===== src/rtl/rs232_loader.sv =====
// rs232_loader: serial boot loader, receiving end of the host download stream.
// Decodes the frame A5, cntLo, cntHi, N x 4 data bytes (little-endian words), sum.
// Each completed word is written to instruction memory. The loader then answers
// with one ACK (0x06) or NAK (0x15) byte on TxD.
//
// Ports:
//   clock    system clock, all logic on posedge
//   reset    synchronous, active-high
//   RxD      serial input (idle high, asynchronous to clock)
//   TxD      serial output (idle high)
//   wEn      one-cycle memory write strobe
//   wAddr    word address for wEn (10 bits)
//   wData    word data for wEn (32 bits)
//   loading  high from sync accepted until the response stop bit ends
//   done     high after an ACK is sent, cleared by the next sync byte
//   error    high after a NAK is sent, cleared by the next sync byte
module rs232_loader #(
  parameter int bitTime = 868
) (
  input  logic        clock,
  input  logic        reset,
  input  logic        RxD,
  output logic        TxD,
  output logic        wEn,
  output logic [9:0]  wAddr,
  output logic [31:0] wData,
  output logic        loading,
  output logic        done,
  output logic        error
);

  localparam int CW = $clog2(bitTime + 1);
  localparam logic [CW-1:0] BIT_CNT  = CW'(bitTime);
  localparam logic [CW-1:0] HALF_CNT = CW'(bitTime / 2);
  localparam logic [CW-1:0] CNT_ONE  = CW'(1);
  localparam logic [7:0]    SYNC_BYTE = 8'hA5;
  localparam logic [7:0]    ACK_BYTE  = 8'h06;
  localparam logic [7:0]    NAK_BYTE  = 8'h15;

  typedef enum logic [1:0] {RX_IDLE, RX_BUSY, RX_WAIT} rxState_t;
  typedef enum logic [2:0] {ST_IDLE, ST_CNTLO, ST_CNTHI, ST_DATA, ST_SUM, ST_RESP} loadState_t;

  // ---------------- receiver ----------------
  logic          rxMeta_r, rxSync_r, rxPrev_r;
  rxState_t      rxState_r, rxNext_s;
  logic [CW-1:0] rxCnt_r, rxTarget_s;
  logic [3:0]    rxBit_r;
  logic [7:0]    rxShift_r;
  logic          rxValid_r, rxFrameErr_r;
  logic          rxSample_s, rxStart_s;

  // Receiver state register.
  always_ff @(posedge clock) begin
    if (reset) rxState_r <= RX_IDLE;
    else       rxState_r <= rxNext_s;
  end

  // Receiver next state: rxBit_r 0 is the start bit, 1..8 data, 9 stop.
  always_comb begin
    rxNext_s   = rxState_r;
    rxSample_s = 1'b0;
    rxStart_s  = 1'b0;
    rxTarget_s = (rxBit_r == 4'd0) ? HALF_CNT : BIT_CNT;
    case (rxState_r)
      RX_IDLE: begin
        if (!rxSync_r && rxPrev_r) begin
          rxStart_s = 1'b1;
          rxNext_s  = RX_BUSY;
        end else begin
          rxNext_s = RX_IDLE;
        end
      end
      RX_BUSY: begin
        if (rxCnt_r == rxTarget_s) begin
          rxSample_s = 1'b1;
          if (rxBit_r == 4'd0 && rxSync_r) begin
            rxNext_s = RX_IDLE;                 // start bit was a glitch
          end else if (rxBit_r == 4'd9) begin
            rxNext_s = rxSync_r ? RX_IDLE : RX_WAIT;
          end else begin
            rxNext_s = RX_BUSY;
          end
        end else begin
          rxNext_s = RX_BUSY;
        end
      end
      RX_WAIT: begin
        if (rxSync_r) rxNext_s = RX_IDLE;
        else          rxNext_s = RX_WAIT;
      end
      default: rxNext_s = RX_IDLE;
    endcase
  end

  // Receiver datapath: synchronizer, bit timing, shift register, byte strobes.
  always_ff @(posedge clock) begin
    if (reset) begin
      rxMeta_r     <= 1'b1;
      rxSync_r     <= 1'b1;
      rxPrev_r     <= 1'b1;
      rxCnt_r      <= '0;
      rxBit_r      <= 4'd0;
      rxShift_r    <= 8'h00;
      rxValid_r    <= 1'b0;
      rxFrameErr_r <= 1'b0;
    end else begin
      rxMeta_r     <= RxD;
      rxSync_r     <= rxMeta_r;
      rxPrev_r     <= rxSync_r;
      rxValid_r    <= 1'b0;
      rxFrameErr_r <= 1'b0;
      if (rxStart_s) begin
        // The edge cycle counts as 0, so the next cycle is count 1.
        rxCnt_r <= CNT_ONE;
        rxBit_r <= 4'd0;
      end else if (rxSample_s) begin
        rxCnt_r <= CNT_ONE;
        rxBit_r <= rxBit_r + 4'd1;
        if (rxBit_r == 4'd9) begin
          rxValid_r    <= rxSync_r;
          rxFrameErr_r <= !rxSync_r;
        end else if (rxBit_r != 4'd0) begin
          rxShift_r <= {rxSync_r, rxShift_r[7:1]};
        end
      end else if (rxState_r == RX_BUSY) begin
        rxCnt_r <= rxCnt_r + CNT_ONE;
      end
    end
  end

  // ---------------- frame FSM ----------------
  loadState_t  state_r, nextState_s;
  logic [7:0]  sum_r;
  logic [9:0]  nWords_r, wordIdx_r, wAddr_r;
  logic [1:0]  byteIdx_r;
  logic [31:0] wData_r;
  logic        wEn_r, loading_r, done_r, error_r, respAck_r, txStart_r;
  logic        startFrame_s, takeByte_s, wordDone_s, respStart_s, respAck_s, respEnd_s;
  logic        txLast_s;

  // Frame state register.
  always_ff @(posedge clock) begin
    if (reset) state_r <= ST_IDLE;
    else       state_r <= nextState_s;
  end

  // Frame next state and per-byte strobes.
  always_comb begin
    nextState_s  = state_r;
    startFrame_s = 1'b0;
    takeByte_s   = 1'b0;
    wordDone_s   = 1'b0;
    respStart_s  = 1'b0;
    respAck_s    = 1'b0;
    respEnd_s    = 1'b0;
    case (state_r)
      ST_IDLE: begin
        if (rxValid_r && rxShift_r == SYNC_BYTE) begin
          startFrame_s = 1'b1;
          nextState_s  = ST_CNTLO;
        end else begin
          nextState_s = ST_IDLE;
        end
      end
      ST_CNTLO, ST_CNTHI, ST_DATA: begin
        if (rxFrameErr_r) begin
          respStart_s = 1'b1;
          nextState_s = ST_RESP;
        end else if (rxValid_r) begin
          takeByte_s = 1'b1;
          if (state_r == ST_CNTLO) begin
            nextState_s = ST_CNTHI;
          end else if (state_r == ST_CNTHI) begin
            nextState_s = ST_DATA;
          end else if (byteIdx_r == 2'd3) begin
            wordDone_s = 1'b1;
            // N = 0 encodes 1024 words; the 10-bit subtract wraps to 1023.
            if (wordIdx_r == nWords_r - 10'd1) nextState_s = ST_SUM;
            else                               nextState_s = ST_DATA;
          end else begin
            nextState_s = ST_DATA;
          end
        end else begin
          nextState_s = state_r;
        end
      end
      ST_SUM: begin
        if (rxFrameErr_r) begin
          respStart_s = 1'b1;
          nextState_s = ST_RESP;
        end else if (rxValid_r) begin
          respStart_s = 1'b1;
          respAck_s   = (rxShift_r == sum_r);
          nextState_s = ST_RESP;
        end else begin
          nextState_s = ST_SUM;
        end
      end
      ST_RESP: begin
        if (txLast_s) begin
          respEnd_s   = 1'b1;
          nextState_s = ST_IDLE;
        end else begin
          nextState_s = ST_RESP;
        end
      end
      default: nextState_s = ST_IDLE;
    endcase
  end

  // Frame datapath: count, running sum, word assembly, write port, status flags.
  always_ff @(posedge clock) begin
    if (reset) begin
      sum_r     <= 8'h00;
      nWords_r  <= 10'd0;
      wordIdx_r <= 10'd0;
      byteIdx_r <= 2'd0;
      wAddr_r   <= 10'd0;
      wData_r   <= 32'h0000_0000;
      wEn_r     <= 1'b0;
      loading_r <= 1'b0;
      done_r    <= 1'b0;
      error_r   <= 1'b0;
      respAck_r <= 1'b0;
      txStart_r <= 1'b0;
    end else begin
      wEn_r     <= 1'b0;
      txStart_r <= 1'b0;
      if (wEn_r) wAddr_r <= wAddr_r + 10'd1;
      if (takeByte_s) begin
        sum_r <= sum_r + rxShift_r;
        case (state_r)
          ST_CNTLO: nWords_r[7:0] <= rxShift_r;
          ST_CNTHI: nWords_r[9:8] <= rxShift_r[1:0];
          ST_DATA: begin
            wData_r   <= {rxShift_r, wData_r[31:8]};
            byteIdx_r <= byteIdx_r + 2'd1;
          end
          default: sum_r <= sum_r + rxShift_r;
        endcase
      end
      if (wordDone_s) begin
        wEn_r     <= 1'b1;
        wordIdx_r <= wordIdx_r + 10'd1;
      end
      if (startFrame_s) begin
        loading_r <= 1'b1;
        done_r    <= 1'b0;
        error_r   <= 1'b0;
        wAddr_r   <= 10'd0;
        sum_r     <= 8'h00;
        wordIdx_r <= 10'd0;
        byteIdx_r <= 2'd0;
      end
      if (respStart_s) begin
        txStart_r <= 1'b1;
        respAck_r <= respAck_s;
      end
      if (respEnd_s) begin
        loading_r <= 1'b0;
        done_r    <= respAck_r;
        error_r   <= !respAck_r;
      end
    end
  end

  // ---------------- transmitter ----------------
  logic          txLine_r, txBusy_r;
  logic [CW-1:0] txCnt_r;
  logic [3:0]    txBit_r;
  logic [8:0]    txShift_r;

  assign txLast_s = txBusy_r && (txBit_r == 4'd9) && (txCnt_r == BIT_CNT);

  // Transmitter: start bit on the cycle after txStart_r, each bit BIT_CNT cycles.
  always_ff @(posedge clock) begin
    if (reset) begin
      txLine_r  <= 1'b1;
      txBusy_r  <= 1'b0;
      txCnt_r   <= '0;
      txBit_r   <= 4'd0;
      txShift_r <= 9'h1FF;
    end else if (txStart_r) begin
      txLine_r  <= 1'b0;
      txBusy_r  <= 1'b1;
      txCnt_r   <= CNT_ONE;
      txBit_r   <= 4'd0;
      // The trailing 1 shifts out as the stop bit.
      txShift_r <= {1'b1, (respAck_r ? ACK_BYTE : NAK_BYTE)};
    end else if (txBusy_r) begin
      if (txCnt_r == BIT_CNT) begin
        txCnt_r <= CNT_ONE;
        if (txBit_r == 4'd9) begin
          txBusy_r <= 1'b0;
          txLine_r <= 1'b1;
        end else begin
          txLine_r  <= txShift_r[0];
          txShift_r <= {1'b1, txShift_r[8:1]};
          txBit_r   <= txBit_r + 4'd1;
        end
      end else begin
        txCnt_r <= txCnt_r + CNT_ONE;
      end
    end else begin
      txLine_r <= 1'b1;
    end
  end

  assign TxD     = txLine_r;
  assign wEn     = wEn_r;
  assign wAddr   = wAddr_r;
  assign wData   = wData_r;
  assign loading = loading_r;
  assign done    = done_r;
  assign error   = error_r;

endmodule

===== config.mk =====
export PLATFORM = ihp-sg13g2
export DESIGN_NAME = rs232_loader
export DESIGN_NICKNAME = d
export VERILOG_FILES = /design/src/rtl/rs232_loader.sv
export SDC_FILE = /design/constraint.sdc
export NUM_CORES = 1
export LEC_CHECK = 0
export ABC_AREA = 1
export BUFFER_PORTS_ARGS = -buffer_cell sg13g2_buf_2
export CAP_MARGIN = 10
export CORE_MARGIN = 22
export CORE_UTILIZATION = 30
export DETAILED_ROUTE_END_ITERATION = 10
export PLACE_DENSITY = 0.52
export SYNTH_ARGS = -nofsm -noshare
export SYNTH_HDL_FRONTEND = slang
export SYNTH_SLANG_ARGS = --single-unit

===== constraint.sdc =====
create_clock -name clock -period 1.7 [get_ports clock]
set_input_delay 0.085 -clock clock [delete_from_list [all_inputs] [get_ports clock]]
set_output_delay 0.085 -clock clock [all_outputs]
set_load 0.01 [all_outputs]

==> out/metrics.yaml, run 1 <==
min_path_type: "input pin to register"
ir_worst_vdd_mv: 14.2
synth_top_cell_by_area: "dfrbpq_1"
metal3_usage_pct: 7.97
start_util_pct: 30.2
die_area_sq_um: 58300
postRouteAntennaNets: 0
hold_violations: 0
crit_arrival_ns: 1.79
worstRegToRegCells: 16
design_area_sq_um: 14900
synth_cell_types: 27
synth_area_leaders: "dfrbpq_1 56%, a21oi_1 6.4%, o21ai_1 5.4%"
core_sq_um: 38700
die_w_um: 241
area_growth_pct: 27.3
utilization_pct: 38.5
totalWireLength_um: 19500
io_pins: 50
violations: "fanout limit"
vias: 5146
grt_remaining_overflow: 0
setup_ws_ns: 0.143
std_cell_rows: 52
cp.required_ns: 1.94
status: "complete, but fails checks"
hold_end: "rxMeta_r"
syn_area_sq_um: 11700
clock.fmax_mhz: 642
p_switching_uw: 1230
clock_path_buffers: 3
worst_pin_slew_ns: 0.272
preCtsSetupSlack_ns: 0.0800
clkPwrFrac_pct: 47.3
avgSynthCellArea_sq_um: 15.6
final_cell_mix: "134 x dfrbpq_1, 134 x tiehi, 106 x inv_1"
drcViolationCount: 0
cap_violations: 0
clk_latency_ns: 0.37
slew_viol_final: 0
tap_cells: 0
gp_congestion: 0.489
nets: 1010
synth_cells: 750
whs_path_depth: 3
synth_top_area_share_pct: 56.2
pwr-share-seq_pct: 51.3
r2r-start: "state_r[1]"
io_buffers: 49
critPathKind: "register to register"
antenna_cells: 0
dp_hpwl_um: 14900
drv_fanout: 1
busiest_layer: "Metal2"
powerDensity_nw_per_um2: 558
cts_max_level: 5
grt_pass1_wl_um: 31400
yosysSeqAreaShare_pct: 56.2
rr_endpoint: "wordIdx_r[8]"
use_metal2_pct: 10.5
power_uw: 8300
ys_ff_latch: 134
fin_crit_sh_pct: 91.6
hp-start: "RxD"
drive_above_1_share_pct: 13.0
r2r_setup_slack_ns: 0.14
drt_first_iter_violations: 156
p_int_uw: 7070
first_global_vias: 5263
die_h_um: 241
cts.clk_slew.worst_paths_ns: 0.02
clock-sinks: 134
leakagePower_uw: 1.56
wl_per_cell_um: 19.3
setup_viol: 0
cts_buffers: 49
comb_power_share_pct: 1.4
placed_area_sq_um: 13300
grt_antenna_before_repair: 0
worstSetupStartpointType: "register"
viasPerCell: 5.09
skew_ns: 0.00554
period_minus_slack_ns: 1.56
metal4_usage_pct: 0
ys.warnings.count: 1
switching_share_pct: 14.8
crit_path_end_kind: "register"
slew_headroom_pct: 89.2
first_pass_iters: 4
grt_max_degree: 17
cts-root-buf: "buf_8"
grtUsageTotal_pct: 4.55
cp_max_fo: 5
cts_tree: "done"
cell type report:
cell class                 count  area, sq um
fill                        2437        23800
multi-input combinational    484         4350
sequential                   134         6560
clock buffer                  49         1500
clock inverter                 6         32.7
timing repair buffer         101          891
inverter                     103          566
tie                          134          973
metal layers:
layer   wire length, um  part of all wire (%)
Metal2            10100                    52
Metal3             9250                    48
Metal4              141                  0.72
Metal5                0                     0
how the worst max path moves through the flow:
stage,endpoint,start,slack [ns]
global placement,wordIdx_r[8],state_r[1],0.15
floorplan,wordIdx_r[8],state_r[1],0.29
detailed placement,wordIdx_r[8],state_r[1],0.08
finish,wordIdx_r[8],state_r[1],0.14
global route,wordIdx_r[8],state_r[1],-0.01
CTS,wordIdx_r[8],state_r[1],0.08
sequential cells by signal (all words and copies together), names as in the netlist, 2 cells and up:
register   flops
rxCnt_r       10
txBit_r        4
wAddr         10
nWords_r      10
rxShift_r      8
sum_r          8
txCnt_r       10
txShift_r      8
wData         32
rxBit_r        4
byteIdx_r      2
rxState_r      2
wordIdx_r     10
state_r        3
through the flow:
stage                     std cells  hold WS, ns  setup TNS [ns]
after detailed placement        950        0.251               0
after global placement          950        0.250               0
after floorplan                 883        0.182               0
final                          1011        0.246               0
after CTS                      1007        0.229               0
after global routing           1011        0.227         -0.0105
repair_timing:
item	CTS	global route
setup endpoints to repair	0	10
endpoints found under the hold margin	3	0
hold buffers	2	0
gates resized for setup	0	5
setup buffers	0	4
synthesized netlist by cell type:
| library cell | count |
|---|---|
| buf_2 | 3 |
| nor2b_2 | 2 |
| and2_1 | 5 |
| buf_1 | 24 |
| nor2b_1 | 7 |
| inv_1 | 100 |
| a21oi_1 | 82 |
| buf_4 | 1 |
| nor4_1 | 9 |
| tiehi | 1 |
| o21ai_1 | 70 |
| dfrbpq_1 | 134 |
| nor3_2 | 4 |
| and2_2 | 1 |
| xor2_1 | 8 |
| inv_2 | 3 |
| nand2_2 | 3 |
| nand2_1 | 86 |
| nand4_1 | 7 |
| nor3_1 | 51 |
| nand2b_1 | 4 |
| a21o_1 | 1 |
| nand3_1 | 28 |
| xnor2_1 | 19 |
| nor2_1 | 85 |
| nand3b_1 | 3 |
| nor2_2 | 9 |
logic make-up (layout without fill, tap and decap cells):
group                     after synthesis  count (layout)  synth area share, %
DFF                                   134             134                 56.2
other                                   1             134               0.0621
AOI/OAI and AO/OA                     153             153                 11.9
buffers and inverters                 131             259                 6.69
xor gates and xnor gates               27              27                 3.35
and+or+nand+nor                       304             304                 21.8
critical path: stages, from the launching register on:
cell and delay [ns]:
dfrbpq_1 0.20, inv_1 0.05, nor2_2 0.10, nand3_1 0.10, buf_4 0.10, nor2_2 0.09, inv_2 0.05, nor2b_2 0.08
nand2_2 0.08, nor3_2 0.11, and2_2 0.15, nand2_2 0.06, nor2b_2 0.08, nand2_2 0.07, inv_2 0.03, nor2_1 0.04
nor3_2 0.06
power by group through the flow:
stage | combinational [uW] | clock, uW | sequential, uW
floorplan | 86.9 | 0 | 4280
global placement | 111 | 0 | 4290
detailed placement | 111 | 0 | 4290
CTS | 115 | 4000 | 4260
global route | 137 | 4140 | 4260
finish | 116 | 3930 | 4260
Power figures use the tool's default switching activity.
==> run 2, diff against run 1 <==
- RECOVER_POWER: default -> 50
==> run 2 against run 1 <==
Compared with the run above:
- the run still ends with fanout limit unresolved
- critical path type unchanged
- highest routed layer unchanged
- utilization is 0.24 points lower
- first-iteration DRC count is 3.8% lower
- die area stayed put
- largest power group unchanged
==> out/metrics.yaml, run 2 (synthesis gave the netlist of run 1 again) <==
whs_ns: 0.247  # +0.000154 ns
worst_pin_slew_ns: 0.272  # unchanged
drive_above_1_share_pct: 7.91  # -5.0 points
cts_max_level: 5  # unchanged
setup_viol: 0  # unchanged
slew_viol_final: 0  # unchanged
grt_antenna_before_repair: 0  # unchanged
drt_first_iter_violations: 150  # -3.8%
first_global_vias: 5263  # unchanged
r2r-start: "state_r[1]"
leakagePower_uw: 1.56  # -0.21%
ir_worst_vdd_mv: 14.2  # about the same
gp_congestion: 0.489  # unchanged
critPathMaxStageDelay_ns: 0.20  # about the same
grt_remaining_overflow: 0  # unchanged
violations: "fanout limit"
wl_metal3_um: 9200  # -0.53%
cap_violations: 0  # unchanged
r2r_setup_slack_ns: 0.14  # about the same
cts-root-buf: "buf_8"
die_area_sq_um: 58300  # unchanged
tap_cells: 0  # unchanged
powerDensity_nw_per_um2: 561  # +0.61%
slew_headroom_pct: 89.2  # unchanged
final_cell_mix: "134 x dfrbpq_1, 134 x tiehi, 106 x inv_1"
clock.fmax_mhz: 640  # -0.27%
crit_chain: "inv_1 > nor2_2 > nand3_1 > buf_4 > nor2_2 > inv_2 > nor2b_2 > nand2_2 > nor3_2 > and2_2 > nand2_2 > nor2b_2 > nand2_2 > inv_2 > nor2_1 > nor3_2"
drcViolationCount: 0  # unchanged
status: "complete, but fails checks"
grtUsageTotal_pct: 4.55  # unchanged
cp_max_fo: 5  # unchanged
die_h_um: 241  # unchanged
critPathKind: "register to register"
die_w_um: 241  # unchanged
io_pins: 50  # unchanged
wl_per_cell_um: 19.1  # -0.55%
crit_arrival_ns: 1.80  # about the same
cts.clk_slew.worst_paths_ns: 0.02  # about the same
io_buffers: 49  # unchanged
nets: 1010  # unchanged
totalWireLength_um: 19400  # -0.55%
metal4WireLength_um: 167  # +18%
period_minus_slack_ns: 1.56  # +0.00427 ns
cp.required_ns: 1.94  # about the same
crit_slowest_cell: "dfrbpq_1"
largest_register_ffs: 32  # unchanged
drv_fanout: 1  # unchanged
antenna_cells: 0  # unchanged
grt_max_degree: 17  # unchanged
placed_area_sq_um: 13300  # unchanged
cts_buffers: 49  # unchanged
design_area_sq_um: 14800  # -0.63%
hp-start: "RxD"
crit_start: "state_r[1]"
skew_ns: 0.00492  # -0.000622 ns
dp_hpwl_um: 14900  # unchanged
vias: 5157  # +0.21%
start_util_pct: 30.2  # unchanged
worstSetupStartpointType: "register"
fin_crit_sh_pct: 91.9  # +0.25 points
clock-sinks: 134  # unchanged
std_cell_rows: 52  # unchanged
first_pass_iters: 4  # unchanged
wl_metal2_um: 9990  # -0.84%
clock_path_buffers: 3  # unchanged
grt_pass1_wl_um: 31400  # unchanged
crit_path_end_kind: "register"
hold_violations: 0  # unchanged
postRouteAntennaNets: 0  # unchanged
crit_path_frequent_cell: "nand2_2"
core_sq_um: 38700  # unchanged
cts_tree: "done"
viasPerCell: 5.10  # +0.21%
min_path_type: "input pin to register"
clk_latency_ns: 0.37  # about the same
area_growth_pct: 26.5
run 2: changes by cell type in the layout (fill, tap and decap cells not counted):
cell / previous run / this run
buf_1: 44 / 94
buf_2: 51 / 1
nor2_1: 82 / 83
nor2_2: 12 / 11
run 2: critical path: cells and delay by family (launching register included):
| family | cells | cell delay (ns) |
|---|---|---|
| buf+inv | 4 | 0.24 |
| simple gates | 12 | 1.02 |
| flops | 1 | 0.20 |
run 2: final timing paths:
kind,endpoint,cells after the start
worst min-delay path,rxMeta_r,3
worst max register to register,wordIdx_r[8],16
worst max-delay path,wordIdx_r[8],16
worst min register to register,rxSync_r,1
run 2: power breakdown:
group	switching, uW	internal (uW)
Combinational	87.8	28.0
Sequential	7.83	4250
Clock	1130	2790
run 2: area by class of cell:
class	count	area (sq um)
Fill cell	2469	23900
Sequential cell	134	6560
Multi-Input combinational cell	484	4350
Clock buffer	49	1500
Tie cell	134	973
Timing Repair Buffer	101	800
Inverter	103	566
Clock inverter	6	32.7
run 2: metal layers:
layer,global-route usage (%),vias up,part of all wire (%)
Metal1,-,2940,-
Metal2,10.5,2189,52
Metal3,7.97,28,48
Metal4,0,0,0.86
Metal5,0,-,0
run 2: through the flow:
stage	utilization [%]	cells	setup WS [ns]	total power (uW)	setup TNS (ns)
finish	38.2	1011	0.138	8300	0
global route	38.2	1011	-0.0105	8540	-0.0105
CTS	38.3	1007	0.0773	8370	0
detailed placement	34.3	950	0.0800	4400	0
global placement	34.3	950	0.148	4400	0
floorplan	-	883	0.294	4370	0
run 2: repair_timing:
item / 4_1_cts / 5_1_grt
hold endpoints to repair: 3 / 0
hold buffers: 2 / 0
gates resized for setup: 0 / 5
setup buffers: 0 / 4
setup endpoints to repair: 0 / 10
==> run 3, diff against run 2 <==
- ABC_AREA: 1 -> default
- ABC_CLOCK_PERIOD_IN_PS: default -> 1700
==> run 3 against run 2 <==
Compared with the run above:
- the flow still finishes with violations (fanout limit)
- setup slack better by 0.088 ns
- wire length up 6.6%
- cell count fell by 2.6%
- flip-flop and latch count unchanged
- sequential share of layout area decreased by 1.4 points
- via count up 0.93%
- sequential power barely moved
- utilization decreased by 0.99 points
- area after synthesis rose by 7.6%
- highest routed layer unchanged
==> out/metrics.yaml, run 3 <==
start_util_pct: 30.7  # +0.49 points
placed_cells: 927  # -2.4%
switching_share_pct: 14.8  # +0.029 points
drcViolationCount: 0  # unchanged
grt_pass1_wl_um: 34400  # +9.2%
final_cells: 985  # -2.6%
crit_slowest_cell: "buf_1"
nets: 984  # -2.6%
die_h_um: 249  # +3.1%
synth_top_cell_by_area: "dfrbpq_1"
synthFlopType: "dfrbpq_1"
ir_worst_vdd_mv: 7.81  # -45%
io_buffers: 49  # unchanged
status: "complete, but fails checks"
synth_top_area_share_pct: 52.2  # -4.0 points
setup_viol: 0  # unchanged
comb_power_share_pct: 1.1  # -0.3 points
cts.clk_slew.worst_paths_ns: 0.02  # about the same
clk_latency_ns: 0.37  # about the same
worstSetupStartpointType: "register"
cts_buffers: 49  # unchanged
totalWireLength_um: 20600  # +6.6%
avgSynthCellArea_sq_um: 16.6  # +6.6%
powerDensity_nw_per_um2: 543  # -3.3%
clock_path_buffers: 3  # unchanged
postRouteAntennaNets: 0  # unchanged
area_growth_pct: 21.3
finalSetupTns_ns: 0  # unchanged
slew_viol_final: 0  # unchanged
clkPwrFrac_pct: 47.7  # +0.4 points
rsz0062_at_grt: "no"
vias: 5205  # +0.93%
synthTopCellsByCount: "134 x dfrbpq_1, 134 x nand2_1, 89 x nor2_1"
tap_cells: 0  # unchanged
leakagePower_uw: 1.67  # +6.9%
wl_per_cell_um: 20.9  # +9.4%
cap_violations: 0  # unchanged
core_sq_um: 41000  # +5.9%
critPathMaxStageDelay_ns: 0.23  # +0.03 ns
wl_metal2_um: 11400  # +14%
fin_crit_sh_pct: 86.7  # -5.2 points
viasPerCell: 5.28  # +3.6%
slew_headroom_pct: 84.4  # -4.7 points
std_cell_rows: 53  # +1.9%
grt_max_degree: 17  # unchanged
synth_cells: 757  # +0.93%
clock.fmax_mhz: 679  # +6.0%
crit_arrival_ns: 1.72  # -0.08 ns
gp_congestion: 0.475  # -2.8%
final_cell_mix: "134 x dfrbpq_1, 134 x tiehi, 134 x nand2_1"
cts_tree: "done"
crit_path_end_kind: "register"
io_pins: 50  # unchanged
pwr-share-seq_pct: 51.2  # about the same
antenna_cells: 0  # unchanged
worst_pin_slew_ns: 0.390  # +0.118 ns
crit_chain: "inv_1 > nor4_1 > nand4_1 > nor2b_1 > buf_1 > mux2_1 > o21ai_1 > nand2_1"
ys.warnings.count: 1  # unchanged
synth_cell_types: 37  # +37%
drv_fanout: 1  # unchanged
cp_max_fo: 8  # +3
fill_cells: 2630  # +6.5%
first_global_vias: 5663  # +7.6%
cp.required_ns: 1.94  # about the same
violations: "fanout limit"
critPathKind: "register to register"
p_switching_uw: 1230  # about the same
syn_area_sq_um: 12600  # +7.6%
cts-root-buf: "buf_8"
drt_first_iter_violations: 212  # +41%
cts_max_level: 5  # unchanged
grtUsageTotal_pct: 4.68  # +0.13 points
min_path_type: "input pin to register"
skew_ns: 0.00491  # -0.00000805 ns
yosysSeqAreaShare_pct: 52.2  # -4.0 points
grt_antenna_before_repair: 0  # unchanged
die_area_sq_um: 61900  # +6.2%
synth_area_leaders: "dfrbpq_1 52%, nand2_1 7.7%, nor2_1 5.1%"
first_pass_iters: 4  # unchanged
die_w_um: 249  # +3.1%
drive_above_1_share_pct: 7.31  # -0.60 points
p_int_uw: 7060  # -0.24%
grt_remaining_overflow: 0  # unchanged
metal4WireLength_um: 277  # +66%
hold_violations: 0  # unchanged
period_minus_slack_ns: 1.47  # -0.0883 ns
dp_hpwl_um: 15500  # +3.6%
wl_metal3_um: 8950  # -2.7%
largest_register_ffs: 32  # unchanged
clock-sinks: 134  # unchanged
ys_ff_latch: 134  # unchanged
## run 3: final cells by class
type | count | area [sq um] | area share, %
Tie cell | 134 | 973 | 6.38
Multi-Input combinational cell | 545 | 5320 | 34.9
Inverter | 24 | 132 | 0.868
Clock inverter | 6 | 32.7 | 0.214
Timing Repair Buffer | 93 | 722 | 4.73
Sequential cell | 134 | 6560 | 43.0
Clock buffer | 49 | 1500 | 9.86
## run 3: power groups by stage
stage	clock network, uW	registers, uW	logic, uW
4_1_cts	4020	4240	88.8
3_3_place_gp	0	4280	86.3
6_report	3950	4240	89.4
3_5_place_dp	0	4280	85.6
5_1_grt	4170	4240	106
2_1_floorplan	0	4280	64.4
## run 3: logic make-up after synthesis
kind of cell	after synthesis	synth area share [%]
buf+inv	77	5.44
compound gates	97	7.44
mux	18	2.60
other cells	1	0.0577
xor+xnor	67	7.73
flops	134	52.2
simple gates	363	24.5
## run 3: what timing repair did
action                     in CTS  in global routing
hold buffers                    2                  0
setup endpoints to repair       0                  9
setup buffers                   0                  1
hold endpoints to repair        4                  0
resized for setup               0                  2
## run 3: worst paths after layout
check / cells past startpoint / from / slack (ns) / to
worst max-delay path: 8 / txCnt_r[8] / 0.23 / txShift_r[4]
worst min-delay path: 3 / RxD / 0.25 / rxMeta_r
worst max register to register: 8 / txCnt_r[8] / 0.23 / txShift_r[4]
worst min register to register: 1 / rxMeta_r / 0.28 / rxSync_r
## run 3: metrics by stage
step | hold WS [ns] | setup WS [ns] | total power, uW | cell area, sq um | utilization (%)
after floorplan | 0.190 | 0.364 | 4340 | 13500 | -
after global placement | 0.262 | 0.188 | 4360 | 13800 | 33.6
after detailed placement | 0.259 | 0.109 | 4360 | 13800 | 33.6
after CTS | 0.219 | 0.0974 | 8360 | 15300 | 37.4
after global routing | 0.213 | 0.0305 | 8520 | 15300 | 37.2
final | 0.247 | 0.227 | 8280 | 15300 | 37.2
## run 3: critical path, delay by kind of cell (launching register included)
| family | cells | cell delay, ns |
|---|---|---|
| AO/OA/AOI/OAI | 1 | 0.09 |
| buffers and inverters | 2 | 0.28 |
| flip-flops | 1 | 0.18 |
| multiplexers | 1 | 0.21 |
| AND/OR/NAND/NOR | 4 | 0.61 |
## run 3: layer usage
| metal | track usage, % | vias to the layer above | share of wire, % |
|---|---|---|---|
| Metal5 | 0 | - | 0 |
| Metal4 | 0.0425 | 0 | 1.3 |
| Metal3 | 7.64 | 47 | 43 |
| Metal2 | 11.5 | 2238 | 55 |
| Metal1 | - | 2920 | - |
